File: config.mk
export PLATFORM = ihp-sg13g2
export DESIGN_NAME = prefix_add_seq
export DESIGN_NICKNAME = d
export VERILOG_FILES = /design/src/rtl/prefix_add_seq.sv
export SDC_FILE = /design/constraint.sdc
export NUM_CORES = 1
export LEC_CHECK = 0
export ABC_AREA = 1
export BUFFER_PORTS_ARGS = -buffer_cell sg13g2_buf_4
export CAP_MARGIN = 10
export CORE_UTILIZATION = 50
export CTS_CLUSTER_SIZE = 5
export DETAILED_ROUTE_END_ITERATION = 16
export PLACE_DENSITY = 0.85
export SYNTH_ARGS = -nofsm -noshare
export SYNTH_HDL_FRONTEND = slang
export SYNTH_SLANG_ARGS = --single-unit
File: constraint.sdc
create_clock -name clk -period 1.7 [get_ports clk]
set_clock_uncertainty 0.1 [all_clocks]
set_input_delay 0.255 -clock clk [delete_from_list [all_inputs] [get_ports clk]]
set_output_delay 0.255 -clock clk [all_outputs]
set_load 0.02 [all_outputs]
File: src/rtl/prefix_add_seq.sv
// prefix_add_seq
//   Multi-cycle wide adder controller. One CHUNK-bit prefix-adder slice
//   (per-bit generate/propagate cells feeding a Kogge-Stone carry tree) is
//   reused once per cycle across a WIDTH-bit operand pair. The LSB chunk is
//   processed first, and the carry between chunks is held in a register.
//
// Parameters
//   WIDTH  operand/result width, must be a multiple of CHUNK
//   CHUNK  bits processed per cycle (NCHUNK = WIDTH/CHUNK >= 1)
//
// Ports
//   clk        clock, rising edge
//   rst_n      synchronous active-low reset
//   in_valid   operands a, b, cin valid
//   in_ready   high while idle; an operand pair can be accepted
//   a, b       WIDTH-bit operands
//   cin        carry in
//   sub        (PREFIX_SEQ_SUB_EN only) subtract: sum = a - b, cin ignored
//   out_valid  sum/cout valid, held until out_ready
//   out_ready  consumer accepts the result
//   sum        WIDTH-bit result
//   cout       carry out of the MSB (with sub: 1 means no borrow)
//   busy       high while an operation is running or waiting to be taken
//
// Configuration macro
//   PREFIX_SEQ_SUB_EN  adds the sub input and subtract support.

module prefix_add_seq #(
  parameter int WIDTH = 32,
  parameter int CHUNK = 8
) (
  input  logic             clk,
  input  logic             rst_n,
  input  logic             in_valid,
  output logic             in_ready,
  input  logic [WIDTH-1:0] a,
  input  logic [WIDTH-1:0] b,
  input  logic             cin,
`ifdef PREFIX_SEQ_SUB_EN
  input  logic             sub,
`endif
  output logic             out_valid,
  input  logic             out_ready,
  output logic [WIDTH-1:0] sum,
  output logic             cout,
  output logic             busy
);

  localparam int NCHUNK = WIDTH / CHUNK;
  localparam int IDXW   = (NCHUNK > 1) ? $clog2(NCHUNK) : 1;
  localparam int LEVELS = (CHUNK > 1) ? $clog2(CHUNK) : 0;
  localparam logic [IDXW-1:0] LAST_IDX = IDXW'(NCHUNK - 1);

  typedef enum logic [1:0] {
    IDLE = 2'd0,
    RUN  = 2'd1,
    DONE = 2'd2
  } state_t;

  state_t           state;
  logic [WIDTH-1:0] op_a;
  logic [WIDTH-1:0] op_b;
  logic             carry;
  logic [IDXW-1:0]  idx;

  logic [CHUNK-1:0] slice_a;
  logic [CHUNK-1:0] slice_b;
  logic [CHUNK-1:0] bit_g;
  logic [CHUNK-1:0] bit_p;
  logic [CHUNK-1:0] carries;
  logic [CHUNK-1:0] slice_sum;
  logic             chunk_cout;

  // Effective second operand and carry-in at accept time. Subtraction is
  // folded in here so the datapath below only ever adds.
  logic [WIDTH-1:0] b_eff;
  logic             cin_eff;
`ifdef PREFIX_SEQ_SUB_EN
  assign b_eff   = sub ? ~b : b;
  assign cin_eff = sub ? 1'b1 : cin;
`else
  assign b_eff   = b;
  assign cin_eff = cin;
`endif

  assign slice_a = op_a[idx*CHUNK +: CHUNK];
  assign slice_b = op_b[idx*CHUNK +: CHUNK];
  assign bit_g   = slice_a & slice_b;
  assign bit_p   = slice_a ^ slice_b;

  // Kogge-Stone tree: after the last level, (gk, pk)[i] is the group
  // generate/propagate of bits i..0 of the slice.
  logic [CHUNK-1:0] gk [LEVELS+1];
  logic [CHUNK-1:0] pk [LEVELS+1];

  assign gk[0] = bit_g;
  assign pk[0] = bit_p;

  for (genvar l = 0; l < LEVELS; l++) begin : g_level
    localparam int DIST = 1 << l;
    for (genvar i = 0; i < CHUNK; i++) begin : g_bit
      if (i >= DIST) begin : g_merge
        assign gk[l+1][i] = gk[l][i] | (pk[l][i] & gk[l][i-DIST]);
        assign pk[l+1][i] = pk[l][i] & pk[l][i-DIST];
      end else begin : g_pass
        assign gk[l+1][i] = gk[l][i];
        assign pk[l+1][i] = pk[l][i];
      end
    end
  end

  // Carry into bit i comes from the group below it, seeded by the carry
  // register; bit 0 takes the carry register directly.
  assign carries[0] = carry;
  for (genvar i = 1; i < CHUNK; i++) begin : g_carry
    assign carries[i] = gk[LEVELS][i-1] | (pk[LEVELS][i-1] & carry);
  end

  assign slice_sum  = bit_p ^ carries;
  assign chunk_cout = gk[LEVELS][CHUNK-1] | (pk[LEVELS][CHUNK-1] & carry);

  assign in_ready  = (state == IDLE);
  assign busy      = (state != IDLE);
  assign out_valid = (state == DONE);

  // Controller: accept in IDLE, walk the chunks LSB first in RUN, then hold
  // the result in DONE until the consumer takes it. sum is written chunk by
  // chunk, so partial results are visible while running.
  always_ff @(posedge clk) begin
    if (!rst_n) begin
      state <= IDLE;
      op_a  <= '0;
      op_b  <= '0;
      carry <= 1'b0;
      idx   <= '0;
      sum   <= '0;
      cout  <= 1'b0;
    end else begin
      case (state)
        IDLE: begin
          if (in_valid) begin
            op_a  <= a;
            op_b  <= b_eff;
            carry <= cin_eff;
            idx   <= '0;
            state <= RUN;
          end
        end
        RUN: begin
          sum[idx*CHUNK +: CHUNK] <= slice_sum;
          carry                   <= chunk_cout;
          if (idx == LAST_IDX) begin
            cout  <= chunk_cout;
            state <= DONE;
          end else begin
            idx <= idx + IDXW'(1);
          end
        end
        DONE: begin
          if (out_ready) begin
            state <= IDLE;
          end
        end
        default: state <= IDLE;
      endcase
    end
  end

endmodule
==> results of run 1 <==
## metal layers
metal   part of all wire, %  GRT usage, %  up-vias
Metal5                0.028             0        -
Metal4                  6.2         0.160        4
Metal3                   42          14.8      218
Metal2                   52          23.5     2224
Metal1                    -             -     2496
## power by group through the flow
stage / combinational, uW / clock [uW] / sequential [uW]
2_1_floorplan: 364 / 0 / 3520
3_3_place_gp: 612 / 0 / 3530
3_5_place_dp: 637 / 0 / 3530
4_1_cts: 661 / 1340 / 3500
5_1_grt: 879 / 1440 / 3510
6_report: 808 / 1320 / 3500
## state kept, by name, indices dropped and copies added (netlist names)
name,flops
sum,32
state,2
op_b,32
carry,1
cout,1
idx,2
op_a,32
## cell type report
| class | count | area, um2 |
|---|---|---|
| Clock buffer | 17 | 392 |
| Clock inverter | 10 | 54.4 |
| Fill cell | 717 | 4860 |
| Inverter | 82 | 470 |
| Multi-Input combinational cell | 337 | 3240 |
| Sequential cell | 102 | 5000 |
| Tie cell | 102 | 740 |
| Timing Repair Buffer | 239 | 2900 |
## repair_timing
item | 4_1_cts | 5_1_grt
setup buffers | 13 | 27
hold endpoints to repair | 2 | 21
gates resized for setup | 6 | 39
setup endpoints to repair | 14 | 30
hold buffers | 2 | 21
pin swaps | 9 | 23
## logic make-up (layout without fill, tap and decap cells)
| family | Yosys count | in the layout | share of synthesized area (%) |
|---|---|---|---|
| DFF | 102 | 102 | 55.7 |
| xor gates and xnor gates | 6 | 6 | 0.971 |
| other | 1 | 102 | 0.0809 |
| and+or+nand+nor | 96 | 96 | 9.29 |
| buffers and inverters | 118 | 348 | 9.49 |
| AOI/OAI and AO/OA | 235 | 235 | 24.5 |
## critical path: stages (launching register included)
cell and delay (ns):
dfrbpq_2 0.25, nor2_2 0.09, buf_8 0.09, buf_8 0.08
a22oi_1 0.10, o21ai_1 0.08, a21oi_1 0.14, nand2b_1 0.15
inv_2 0.06, nor2_2 0.07, nand3_1 0.10, nand2_2 0.06
nand3_1 0.10, nand2_1 0.06, nand2_2 0.07, nand2_2 0.05
nand2_2 0.06, a21oi_2 0.06
## path summary, 6_finish.rpt
kind | start | endpoint | cells after the start
setup / recovery | idx[1]$_SDFFE_PN0P_ | carry$_SDFFE_PN0P_ | 17
hold / removal | a[3] | op_a[3]$_SDFFE_PN0P_ | 3
setup reg to reg | idx[1]$_SDFFE_PN0P_ | carry$_SDFFE_PN0P_ | 17
hold reg to reg | op_b[31]$_SDFFE_PN0P_ | op_b[31]$_SDFFE_PN0P_ | 2
## through the flow
stage               instances  worst slack, ns  TNS (ns)
finish                    889           -0.198     -2.12
global route              889           -0.299     -3.93
CTS                       845          -0.0290    -0.147
detailed placement        803           -0.131    -0.979
global placement          803         -0.00328  -0.00328
floorplan                 659           0.0874         0
## placed cells by master (no fill, tap or decap), types with 3 or more instances in the layout
cell / Yosys / layout
inv_4: 3 / 3
a21oi_2: 5 / 19
nor2_1: 18 / 16
o21ai_1: 107 / 107
buf_8: 3 / 27
tiehi: 1 / 102
a21oi_1: 106 / 92
nand2_2: 12 / 23
nand2_1: 32 / 21
xnor2_1: 4 / 4
nor2_2: 8 / 10
a22oi_1: 16 / 16
buf_1: 31 / 90
buf_4: 0 / 105
nand2b_1: 5 / 5
nand3_1: 10 / 10
inv_1: 78 / 85
nor2b_1: 4 / 3
dfrbpq_1: 102 / 100
inv_2: 1 / 4
buf_2: 0 / 11
dlygate4sd3_1: 0 / 23
==> results_dict.tcl, run 1 <==
set metrics [dict create \
    clock.fmax_mhz 527 \
    layout_setup_ws_ns -0.198 \
    power_uw 5630 \
    rsz0062_at_grt "yes" \
    startpoint_type "register" \
    die_w_um 169 \
    pwr-share-comb_pct 14.3 \
    crit_path_max_fanout 7 \
    layout.nets 950 \
    vias 4942 \
    fin_hold_ws_ns 0.0208 \
    tightest_slew_ns 0.469 \
    syn_inst 558 \
    p_sw_uw 1100 \
    gr-total-overflow 0 \
    vdd_drop_max_uv 4280 \
    drt-metal2-wl_um 11100 \
    clockBufferDepth 2 \
    swShare_pct 19.5 \
    grt_max_degree 17 \
    yosysTopAreaCellShare_pct 55.7 \
    yosysMostFrequentCell "o21ai_1" \
    numPortBuffers 104 \
    dpl_cell_area_um2 11400 \
    dr.pass1.iters 5 \
    crit_required_ns 1.81 \
    p_leak_uw 0.419 \
    setup_viol 18 \
    wl_per_cell_um 24.3 \
    synth_area_leaders "dfrbpq_1 56%, o21ai_1 11%, a21oi_1 11%, inv_1 4.7%, nand2_1 2.6%" \
    status "complete, but fails checks" \
    worst-r2r-setup-slack_ns -0.20 \
    yosys-top-cells-count "107 x o21ai_1, 106 x a21oi_1, 102 x dfrbpq_1" \
    layout-drive-gt1-share_pct 23.4 \
    crit_path_end_kind "register" \
    ioPinCount 105 \
    drt-total-wl_um 21600 \
    ant_nets 0 \
    finalCritPeriodShare_pct 112 \
    intPower_uw 4530 \
    period_minus_slack_ns 1.90 \
    dieArea_um2 28500 \
    cap_violations 0 \
    hpwl_um 15700 \
    ys_warn_count 1 \
    track_usage_pct 9.37 \
    nWellTaps 0 \
    pwr-share-seq_pct 62.1 \
    syn_area_um2 8970 \
    yosysUniqueCellTypes 27 \
    place_congestion 0.529 \
    start_util_pct 50.8 \
    hold_viol 0 \
    cts_tree "built" \
    syn_to_final_growth_pct 42.7 \
    hold_path_class "primary input to register" \
    via_per_inst 5.56 \
    drcViolationCount 0 \
    die_h_um 169 \
    cts_inserted_buffers 17 \
    slew_viol_final 0 \
    clk_latency_ns 0.34 \
    cts_max_level 4 \
    synth-main-ff-cell "dfrbpq_1" \
    final_util_pct 72.5 \
    stdcell_area_um2 12800 \
    cts_num_sinks 102 \
    violations "fanout limit, setup timing" \
    drt_iter0_markers 456 \
    drv_fanout 1 \
    synth-seq-cells 102 \
    synth.avg_cell_area_um2 16.1 \
    wl_metal4_um 1350 \
    cts.root.buffer_cell "buf_4" \
    power.density_nw_per_um2 440 \
    antenna_found_initial 0 \
    seq_area_frac_synth_pct 55.7 \
    fp-row-count 35 \
    relSlewSlack_pct 81.3 \
    yosysTopAreaCell "dfrbpq_1" \
    arrival_ns 2.01 \
    core_um2 17700 \
    dr_wl_metal3_um 9110 \
    critPathKind "register to register" \
    antenna_cells 0 \
    path_clk_slew_ns 0.04 \
    grt_pass1_wl_um 30400 \
    grt_pass1_vias 4769 \
    pwr-share-clk_pct 23.5 \
]
Power figures use the tool's default switching activity.
==> run 2, diff against run 1 <==
CORE_ASPECT_RATIO = 1.75   (was unset)
CTS_CLUSTER_DIAMETER = 100   (was unset)
SLEW_MARGIN = 20   (was unset)
==> results_dict.tcl, run 2 (same netlist as run 1, synthesis figures left out) <==
set metrics [dict create \
    status "complete, but fails checks" \
    violations "fanout limit, setup timing" \
    drt_iter0_markers 332 \
    fp-row-count 46 \
    crit_path_end_kind "register" \
    dieArea_um2 28900 \
    cap_violations 0 \
    nWellTaps 0 \
    setup_viol 17 \
    holdPathStages 3 \
    dr.pass1.iters 5 \
    drt-metal2-wl_um 11800 \
    track_usage_pct 9.80 \
    finalCritPeriodShare_pct 105 \
    ant_nets 0 \
    grt_max_degree 17 \
    path_clk_slew_ns 0.03 \
    busiest_layer "Metal2" \
    cts_tree "built" \
    clockBufferDepth 2 \
    wl_per_cell_um 23.7 \
    die_w_um 136 \
    drt-total-wl_um 20600 \
    arrival_ns 1.86 \
    numPortBuffers 104 \
    grt_pass1_vias 4838 \
    syn_to_final_growth_pct 41.8 \
    period_minus_slack_ns 1.78 \
    grtUsagemetal4_pct 1.20 \
    wl_metal4_um 1500 \
    p_leak_uw 0.409 \
    drcViolationCount 0 \
    reg2reg_from "idx[0]$_SDFFE_PN0P_" \
    ff2ff_path_depth 16 \
    dr_wl_metal3_um 7230 \
    clock.fmax_mhz 563 \
    antenna_found_initial 0 \
    drv_fanout 1 \
    relSlewSlack_pct 83.9 \
    die_h_um 212 \
    vias 4794 \
    pre_cts_ws_ns -0.112 \
    gr-total-overflow 0 \
    hpwl_um 16000 \
    core_um2 17500 \
    final_util_pct 72.5 \
    vdd_drop_max_uv 6500 \
    crit_path_max_fanout 6 \
    layout-drive-gt1-share_pct 23.5 \
    hold_path_end "op_b[11]$_SDFFE_PN0P_" \
    start_util_pct 51.2 \
    grt_pass1_wl_um 31600 \
    slew_viol_final 0 \
    worst-r2r-setup-slack_ns -0.08 \
    grt.metal2_usage_pct 27.1 \
    fin_hold_ws_ns 0.0574 \
    r2r_end "carry$_SDFFE_PN0P_" \
    cts_num_sinks 102 \
    hold_start "b[11]" \
    rsz0062_at_grt "yes" \
    numPlacedInstances 810 \
    cts.root.buffer_cell "buf_8" \
    startpoint_type "register" \
    fin_cells 867 \
    layout.nets 928 \
    reg.largest.list "op_a x32, op_b x32, sum x32" \
    clk_latency_ns 0.30 \
    place_congestion 0.528 \
    cts_max_level 4 \
    critPathKind "register to register" \
    power.density_nw_per_um2 501 \
    gr-usage-metal3_pct 12.5 \
    hold_viol 0 \
    cts_inserted_buffers 17 \
    antenna_cells 0 \
    ioPinCount 105 \
    hold_path_class "primary input to register" \
    tightest_slew_ns 0.404 \
    layout_setup_ws_ns -0.0774 \
    power_uw 6370 \
    final_cell_mix "110 x buf_4, 107 x o21ai_1, 102 x tiehi, 100 x dfrbpq_1, 97 x a21oi_1" \
    via_per_inst 5.53 \
    final_common_cell "buf_4" \
    crit_required_ns 1.78 \
]
[run 2: timing repair]
item / 4_1_cts / 5_1_grt
pin swaps: 7 / 7
setup endpoints to repair: 14 / 30
setup buffers: 26 / 9
gates resized for setup: 9 / 20
hold buffers: 0 / 0
[run 2: worst max-delay path by stage]
| stage | startpoint | endpoint | slack [ns] | depth (start not counted) |
|---|---|---|---|---|
| floorplan | idx[0]$_SDFFE_PN0P_ | sum[7]$_SDFFE_PN0P_ | 0.09 | 17 |
| global placement | idx[1]$_SDFFE_PN0P_ | carry$_SDFFE_PN0P_ | 0.02 | 15 |
| detailed placement | idx[0]$_SDFFE_PN0P_ | sum[23]$_SDFFE_PN0P_ | -0.11 | 17 |
| CTS | idx[0]$_SDFFE_PN0P_ | sum[7]$_SDFFE_PN0P_ | -0.04 | 18 |
| global route | idx[1]$_SDFFE_PN0P_ | sum[7]$_SDFFE_PN0P_ | -0.19 | 16 |
| finish | idx[0]$_SDFFE_PN0P_ | carry$_SDFFE_PN0P_ | -0.08 | 16 |
[run 2: metrics by stage]
stage,setup TNS [ns],instance area [um2]
after global placement,0,11500
after CTS,-0.188,12600
after detailed placement,-1.21,11500
after floorplan,0,9700
after global routing,-2.44,12700
final,-0.678,12700
[run 2: where the power goes]
part | switching (uW) | internal (uW)
clock network | 693 | 1430
registers | 66.0 | 3440
logic | 413 | 328
[run 2: critical path: stages (launching register included)]
cell and delay (ns):
dfrbpq_2 0.23, nor2_2 0.13, buf_8 0.11, buf_1 0.09, buf_1 0.08, buf_1 0.08
a22oi_1 0.07, o21ai_1 0.06, a21oi_1 0.08, nand2_1 0.08, nor2b_1 0.14, nand3_1 0.11
nand2_1 0.06, nand2_2 0.07, nand2_1 0.04, nand2_1 0.05, a21oi_1 0.06
[run 2: area by class of cell]
cell class | count | area (um2)
Timing Repair Buffer | 217 | 2500
Fill cell | 750 | 4810
Multi-Input combinational cell | 337 | 3200
Clock buffer | 17 | 749
Clock inverter | 10 | 54.4
Tie cell | 102 | 740
Inverter | 82 | 466
Sequential cell | 102 | 5000
[run 2: metal layers]
layer	up-vias	part of all wire, %
Metal4	0	7.3
Metal5	-	0
Metal3	214	35
Metal2	2123	58
Metal1	2457	-
==> run 3, diff against run 2 <==
PLACE_DENSITY = 0.88   (was 0.85)
==> results_dict.tcl, run 3 (same netlist as run 1, synthesis figures left out) <==
set metrics [dict create \
    period_minus_slack_ns 1.79 \
    layout_setup_ws_ns -0.0887 \
    die_h_um 212 \
    nWellTaps 0 \
    status "complete, but fails checks" \
    core_um2 17500 \
    cpMostUsedCell "nand2_2" \
    layout.nets 909 \
    antenna_cells 0 \
    worst-r2r-setup-slack_ns -0.09 \
    fp-row-count 46 \
    vdd_drop_max_uv 7790 \
    critPathTopFamily "simple AND/OR/NAND/NOR gates" \
    cts_num_sinks 102 \
    grt_max_degree 17 \
    stdcell_area_um2 12500 \
    path_clk_slew_ns 0.03 \
    drt_iter0_markers 343 \
    gr-total-overflow 0 \
    slowest_stage "dfrbpq_2" \
    ioPinCount 105 \
    cts.root.buffer_cell "buf_8" \
    cts_max_level 4 \
    via_per_inst 5.75 \
    startpoint_type "register" \
    tightest_slew_ns 0.342 \
    ff2ff_path_depth 15 \
    arrival_ns 1.87 \
    clk_latency_ns 0.30 \
    cts_tree "built" \
    power_uw 6380 \
    critPathKind "register to register" \
    r2r_end "sum[5]$_SDFFE_PN0P_" \
    drcViolationCount 0 \
    cap_violations 0 \
    numPortBuffers 104 \
    grt_pass1_vias 4826 \
    layout-drive-gt1-share_pct 22.8 \
    final_util_pct 71.5 \
    finalCritPeriodShare_pct 105 \
    crit_required_ns 1.78 \
    power.density_nw_per_um2 509 \
    wl_per_cell_um 25.3 \
    hpwl_um 16800 \
    clock.fmax_mhz 559 \
    violations "fanout limit, setup timing" \
    fin_setup_tns_ns -0.533 \
    cts_hold_buf 0 \
    slew_viol_final 0 \
    hold_path_end "op_a[13]$_SDFFE_PN0P_" \
    crit_path_end_kind "register" \
    setup_viol 9 \
    path_cells "nor2_2 -> buf_8 -> nand2_2 -> nand2_2 -> nor2_2 -> nor2_2 -> a21oi_2 -> nand2_2 -> nand3_1 -> nand2_2 -> nand2_2 -> o21ai_1 -> xor2_1 -> buf_2 -> a21oi_1" \
    relSlewSlack_pct 86.4 \
    holdPathStages 3 \
    track_usage_pct 10.3 \
    syn_to_final_growth_pct 39.7 \
    dpl_cell_area_um2 11500 \
    hold_path_class "primary input to register" \
    rsz0062_at_grt "yes" \
    hold_start "a[13]" \
    crit_path_max_fanout 6 \
    drt-total-wl_um 21500 \
    clockBufferDepth 2 \
    final_common_cell "buf_4" \
    cts_inserted_buffers 17 \
    reg2reg_from "idx[0]$_SDFFE_PN0P_" \
    drv_fanout 1 \
    antenna_found_initial 0 \
    grt_pass1_wl_um 32800 \
    critPathMaxStageDelay_ns 0.23 \
    final_cell_mix "109 x buf_4, 107 x o21ai_1, 102 x tiehi, 100 x dfrbpq_1, 95 x a21oi_1" \
    start_util_pct 51.2 \
    reg.largest.list "op_a x32, op_b x32, sum x32" \
    vias 4874 \
    die_w_um 136 \
    critPathBufInv 2 \
    dr.pass1.iters 5 \
    hold_viol 0 \
    ant_nets 0 \
    dieArea_um2 28900 \
    place_congestion 0.546 \
    p_leak_uw 0.416 \
]
## run 3: cell count changes in the layout (fill, tap and decap cells not counted), sizes merged
cell and delta:
buf -19
## run 3: layout make-up
class | count | area (um2)
inverter | 82 | 468
sequential | 102 | 5000
tie | 102 | 740
clock inverter | 10 | 54.4
timing repair buffer | 198 | 2310
fill | 766 | 5000
clock buffer | 17 | 749
multi-input combinational | 337 | 3200
## run 3: tightest hold or removal path, stage by stage
cell     delay [ns]
buf_4          0.06
o21ai_1        0.08
a21oi_1        0.03
## run 3: repair_timing
action / in CTS / in global routing
resized for setup: 12 / 19
endpoints found under the setup margin: 15 / 22
setup buffers: 8 / 6
hold endpoints to repair: 0 / 0
pin swaps: 5 / 7
## run 3: worst max-delay path by stage
stage                           endpoint                 from  depth (start not counted)
finish               sum[5]$_SDFFE_PN0P_  idx[0]$_SDFFE_PN0P_                         15
global route         sum[5]$_SDFFE_PN0P_  idx[0]$_SDFFE_PN0P_                         15
CTS                 sum[21]$_SDFFE_PN0P_  idx[0]$_SDFFE_PN0P_                         15
detailed placement   sum[5]$_SDFFE_PN0P_  idx[0]$_SDFFE_PN0P_                         14
global placement     sum[5]$_SDFFE_PN0P_  idx[1]$_SDFFE_PN0P_                         13
floorplan            sum[7]$_SDFFE_PN0P_  idx[0]$_SDFFE_PN0P_                         17
## run 3: routing by layer
metal / routed length (um) / track usage [%]
Metal5: 1 / 0
Metal3: 7490 / 12.6
Metal4: 2130 / 1.96
Metal2: 11900 / 28.3
## run 3: where the power goes
group / total (uW) / internal, uW / switching, uW
Combinational: 735 / 313 / 423
Clock: 2130 / 1430 / 708
Sequential: 3510 / 3440 / 67.3
## run 3: per-stage QoR
step	cells	setup slack [ns]	hold slack [ns]
6_report	848	-0.0887	0.0548
3_3_place_gp	807	-0.0505	0.178
2_1_floorplan	659	0.0874	0.166
4_1_cts	843	-0.0556	0.0392
5_1_grt	848	-0.160	0.0338
3_5_place_dp	808	-0.122	0.181
